## src/rtl/ifetch_buffer_pkg.sv

```systemverilog
// Shared widths, fetch constants and the buffered-entry layout for the fetch buffer.
package ifetch_buffer_pkg;
  localparam int ADDR_SIZE  = 32;
  localparam int INSTR_SIZE = 32;
  localparam int IFB_DEPTH  = 4;
  localparam logic [ADDR_SIZE-1:0] IFB_PC_STEP = 32'd4;

  typedef struct packed {
    logic [ADDR_SIZE-1:0]  pc;
    logic [INSTR_SIZE-1:0] instr;
  } ifb_entry_t;

  function automatic logic [ADDR_SIZE-1:0] align_pc(input logic [ADDR_SIZE-1:0] a);
    return {a[ADDR_SIZE-1:2], 2'b00};
  endfunction
endpackage

```

## src/rtl/ifb_fifo.sv

```systemverilog
// Synchronous FIFO with single-cycle flush; head is read straight from storage.
module ifb_fifo #(
  parameter int WIDTH = 32,
  parameter int DEPTH = 4
) (
  input  logic                     clk,
  input  logic                     rst,
  input  logic                     flush,
  input  logic                     push,
  input  logic [WIDTH-1:0]         wdata,
  input  logic                     pop,
  output logic [WIDTH-1:0]         rdata,
  output logic [$clog2(DEPTH):0]   count
);
  localparam int AW = $clog2(DEPTH);
  localparam int CW = AW + 1;

  logic [WIDTH-1:0] mem [DEPTH];
  logic [AW-1:0]    wr_ptr, rd_ptr;
  logic             do_push, do_pop;

  // flush wins over both push and pop in the same cycle
  assign do_push = push && !flush;
  assign do_pop  = pop && (count != '0) && !flush;
  assign rdata   = mem[rd_ptr];

  always_ff @(posedge clk or posedge rst) begin
    if (rst) begin
      wr_ptr <= '0;
      rd_ptr <= '0;
      count  <= '0;
      for (int i = 0; i < DEPTH; i++) mem[i] <= '0;
    end else if (flush) begin
      wr_ptr <= '0;
      rd_ptr <= '0;
      count  <= '0;
    end else begin
      if (do_push) begin
        mem[wr_ptr] <= wdata;
        wr_ptr      <= wr_ptr + 1'b1;
      end
      if (do_pop) rd_ptr <= rd_ptr + 1'b1;
      count <= count + CW'(do_push) - CW'(do_pop);
    end
  end
endmodule

```

## src/rtl/ifetch_buffer.sv

```systemverilog
// Decoupled fetch front end: credit-limited sequential requests, in-order response
// buffering with pc tags, and flush/discard of stale responses on redirect.
module ifetch_buffer
  import ifetch_buffer_pkg::*;
#(
  parameter int                   DEPTH    = IFB_DEPTH,
  parameter logic [ADDR_SIZE-1:0] RESET_PC = 32'h0000_0000
) (
  input  logic                  clk,
  input  logic                  reset,
  input  logic                  redirect,
  input  logic [ADDR_SIZE-1:0]  redirectpc,
  output logic                  ireq_valid,
  input  logic                  ireq_ready,
  output logic [ADDR_SIZE-1:0]  ireq_addr,
  input  logic                  irsp_valid,
  input  logic [INSTR_SIZE-1:0] irsp_data,
  output logic                  instr_valid,
  input  logic                  instr_ready,
  output logic [INSTR_SIZE-1:0] instr,
  output logic [ADDR_SIZE-1:0]  instr_pc
);
  localparam int CW = $clog2(DEPTH) + 1;

  typedef enum logic {RUN, DRAIN} state_e;

  state_e               state;
  logic [ADDR_SIZE-1:0] fetchpc;
  logic [CW-1:0]        discard, tag_count, fifo_count, outstanding, discard_redir;
  logic [ADDR_SIZE-1:0] tag_pc;
  logic                 req_fire, rsp_keep;
  ifb_entry_t           push_entry, head;

  // Live tags plus stale responses still owed by memory make up the in-flight total.
  assign outstanding   = tag_count + discard;
  assign discard_redir = outstanding - CW'(irsp_valid);

  assign ireq_valid = !reset && (state == RUN) && !redirect &&
                      (({1'b0, fifo_count} + {1'b0, outstanding}) < (CW+1)'(DEPTH));
  assign ireq_addr  = fetchpc;
  assign req_fire   = ireq_valid && ireq_ready;
  assign rsp_keep   = irsp_valid && !redirect && (discard == '0);

  assign push_entry  = '{pc: tag_pc, instr: irsp_data};
  assign instr_valid = (fifo_count != '0);
  assign instr       = head.instr;
  assign instr_pc    = head.pc;

  ifb_fifo #(.WIDTH(ADDR_SIZE), .DEPTH(DEPTH)) u_tag (
    .clk(clk), .rst(reset), .flush(redirect),
    .push(req_fire), .wdata(fetchpc), .pop(rsp_keep),
    .rdata(tag_pc), .count(tag_count)
  );

  ifb_fifo #(.WIDTH($bits(ifb_entry_t)), .DEPTH(DEPTH)) u_data (
    .clk(clk), .rst(reset), .flush(redirect),
    .push(rsp_keep), .wdata(push_entry), .pop(instr_ready),
    .rdata(head), .count(fifo_count)
  );

  always_ff @(posedge clk or posedge reset) begin
    if (reset) begin
      fetchpc <= RESET_PC;
      discard <= '0;
      state   <= RUN;
    end else if (redirect) begin
      fetchpc <= align_pc(redirectpc);
      discard <= discard_redir;
      state   <= (discard_redir != '0) ? DRAIN : RUN;
    end else begin
      if (req_fire) fetchpc <= fetchpc + IFB_PC_STEP;
      if (irsp_valid && (discard != '0)) discard <= discard - CW'(1);
      if ((state == DRAIN) && (discard == '0)) state <= RUN;
    end
  end
endmodule

```

## config.mk

```make
export PLATFORM = asap7
export DESIGN_NAME = ifetch_buffer
export DESIGN_NICKNAME = d
export VERILOG_FILES = /design/src/rtl/ifetch_buffer_pkg.sv /design/src/rtl/ifb_fifo.sv /design/src/rtl/ifetch_buffer.sv
export SDC_FILE = /design/constraint.sdc
export NUM_CORES = 1
export LEC_CHECK = 0
export ABC_CLOCK_PERIOD_IN_PS = 940
export BUFFER_PORTS_ARGS = -buffer_cell BUFx3_ASAP7_75t_R
export CORE_MARGIN = 1.2
export CORE_UTILIZATION = 50
export CORNER = BC
export DETAILED_ROUTE_END_ITERATION = 12
export PLACE_DENSITY = 0.7
export SYNTH_ARGS = -nofsm -noshare
export SYNTH_HDL_FRONTEND = slang
export SYNTH_SLANG_ARGS = --single-unit
```

## constraint.sdc

```tcl
# times in ps, capacitances in fF
create_clock -name clk -period 940 [get_ports clk]
set_clock_uncertainty 10 [all_clocks]
set_input_delay 94 -clock clk [delete_from_list [all_inputs] [get_ports clk]]
set_output_delay 94 -clock clk [all_outputs]
set_load 3 [all_outputs]
```

==> metrics <==
Worst Reg-to-Reg Cells=8; full die area=about 760 sq um; CP arrival=360 ps; FF/Latch Area=around 160 sq um; Primary FF master, synth=DFFASRHQNx1; cells after synthesis=2215; CTS root buf=BUFx8; hpwl dp=3.88 mm; post-synth top area share=between 40% and 50%; Slew Limit Headroom=-4.71%; most common cell after layout, fill and taps aside=NAND2x1; Worst Setup End Kind=output port; Critical Path RT=roughly 840 ps; GR Overflow Total=0; Most common cell on crit path=BUFx3; largest net degree at the start of global routing=between 100 and 150; XOR/XNOR share of the synthesized area=1.17%; Worst Hold End=ireq_addr[3]$_DFFE_PP0P_; I/O pins=168; Compound-Gate Fraction of Synth Area=23.6%; grt M4 use=2.12%; clock sinks=approximately 420; area of the multi-input gates=138 sq um; clk slew on worst S/H paths=15 ps; final-report hold violation count=0; M2 Use GR=between 20% and 30%; Die Y=27.6 um; Area Growth Syn to Fin=11.9%; main combinational cell family by area after synthesis=compound AO/OA/AOI/OAI gates; Die X=around 28 um; Setup TNS=0 ps; port bufs=161; Fmax=2.15 GHz; most frequent cells in the layout=NAND2x1, DFFASRHQNx1, TIEHIx1; Hold Crit Class=in2reg; register-to-register setup slack=485 ps; delay of the slowest critical-path stage=77 ps; router iterations before antenna repair=4; antenna cells=0; CTS tree=built; gr usage total=9.69%; Post-Syn Area=317 sq um; reg2reg start=u_tag.count[0]$_DFF_PP0_; Initial Utilization=50.8%; Top Usage Layer GRT=M2; Yosys warning count=1; Critical-path top delay cell=INVx2; Starting DRT DRC Count=about 510; vias in the first global route=19400; RSZ-0062 raised after global routing=false; CTS buffer count=23; Hold-fix buffers, CTS=0; maximum vdd drop=2000 uV; H-Tree Depth=1; Cell variety after synth=33; maxcap violations=0; Hold Crit Depth=2; core box area=slightly above 600 sq um; synthesized flop and latch total=~420; clock latency on the worst-skew pair=72 ps; Routed WL per cell=2.13 um; Post-synth ARST share=100%; CP max FO=64; fraction of layout cells with a size suffix above 1=just under 30%; P per Cell Area=6710 nW/um^2; cell taking the most area after synthesis=DFFASRHQNx1; sequential share of the synthesized area=49.7%; final setup vio count=0; Util after Layout=56.9%; M3 usage=19.7%; Post-CTS Setup Bufs=0; final slew viol count=42; Post-CTS Resized=0; total wire length=6.21 mm; RR Endpoint=u_tag.mem[5]$_DFFE_PP0P_; number of fill cells=3258; Site Rows=92; Least-Margin Pin Slew=335 ps; Period Utilization, post-route=49.4%; simple-gate share of the synthesized area=18.4%; Tmin final=around 460 ps; drt drc=0; Mean Syn Cell Area=0.143 sq um; WS Path Type=reg2out; via density per instance=7.23; failing checks=max-slew violations; Startpoint Class=flip-flop; crit path cell chain=BUFx3, INVx2, OA211x2, AO21x1, BUFx3; Worst Hold Launch=redirectpc[3]; first-pass GRT wire length=10.0 mm; clock buffer depth=3; Post-DRT Antenna Nets=0; Layout Nets=roughly 2700; Area contributors post-synth=DFFASRHQNx1, NAND2x1, OA21x2, AO21x1, BUFx2; status=complete, but fails checks; Adder-Cell Fraction of Synth Area=0.193%; Vias=21100; P_leak=196 nW; GPL Wtd Cong=0.550
==> worst max-delay path: cells and delay by family (launching register included) <==
kind / cells / cell delay, ps
AO/OA/AOI/OAI: 2 / 86
buffers and inverters: 3 / 127
flip-flops: 1 / 46
==> layout make-up <==
type | instances | area share [%]
tap | 231 | 1.90
sequential | 416 | 44.5
tie | 420 | 5.18
clock buffer | 32 | 2.36
clock inverter | 8 | 0.259
timing repair buffer | 178 | 4.46
multi-input combinational | 1420 | 38.8
inverter | 211 | 2.61
==> metal layers <==
metal  routed length [um]  share of wire [%]
M3                   3030                 49
M2                   2410                 39
M7                      0                  0
M5                    110                1.8
M4                    656                 11
M6                      0                  0
==> stage by stage <==
step	power (mW)	worst slack (ps)	hold WS, ps	instances	cell area (sq um)
3_3_place_gp	1.90	503	37.6	2876	345
2_1_floorplan	1.69	37.2	36.4	2633	335
4_1_cts	2.39	473	19.4	2916	355
6_report	2.38	476	24.5	2916	355
3_5_place_dp	1.91	499	37.4	2876	345
5_1_grt	2.46	457	21.0	2916	355
==> cell families (layout without fill, tap and decap cells) <==
kind of cell    count (synthesis)  in the layout
flops                         416            416
other cells                     2            420
simple gates                  662            662
compound gates                732            732
xor+xnor                       23             23
fa+ha+maj                       3              3
buf+inv                       377            429
==> worst max path at each step <==
stage	startpoint	end	slack [ps]	cells past startpoint
2_1_floorplan	reset	discard[0]$_DFFE_PP0P_	37	1
3_3_place_gp	irsp_valid	u_data.mem[157]$_DFFE_PP0P_	503	7
3_5_place_dp	u_tag.count[0]$_DFF_PP0_	u_tag.mem[9]$_DFFE_PP0P_	499	8
4_1_cts	u_data.rd_ptr[0]$_DFFE_PP0P_	instr_pc[21]	473	5
5_1_grt	u_data.rd_ptr[0]$_DFFE_PP0P_	instr_pc[21]	457	5
6_report	u_data.rd_ptr[0]$_DFFE_PP0P_	instr_pc[21]	476	5
==> registers in the layout, summed over array words and instances (netlist names) <==
register	count
u_data.mem	248
u_tag.mem	120
ireq_addr	30
discard	3
u_data.count	3
u_tag.count	3
u_data.rd_ptr	2
u_data.wr_ptr	2
u_tag.rd_ptr	2
u_tag.wr_ptr	2
state	1
==> power by group <==
part	internal [mW]	leakage, nW	switching [mW]
clock	0.255	8.83	0.235
sequential	0.794	52.5	0.111
combinational	0.529	135	0.456
==> cell usage after synthesis (all sizes together) (2+ instances only) <==
cell type    n
AND2        20
AND3        11
AND4         7
AND5         2
AO21       195
AO221        7
AO32        17
AOI21        6
AOI211       2
BUF        166
DFFASRHQN  416
FA           3
INV        211
NAND2      466
NOR2        76
OA21       375
OA211       95
OAI21       33
OR2         42
OR3         24
OR4         10
OR5          4
XNOR2       20
XOR2         3
No activity file was read; power rests on OpenSTA's default activity.
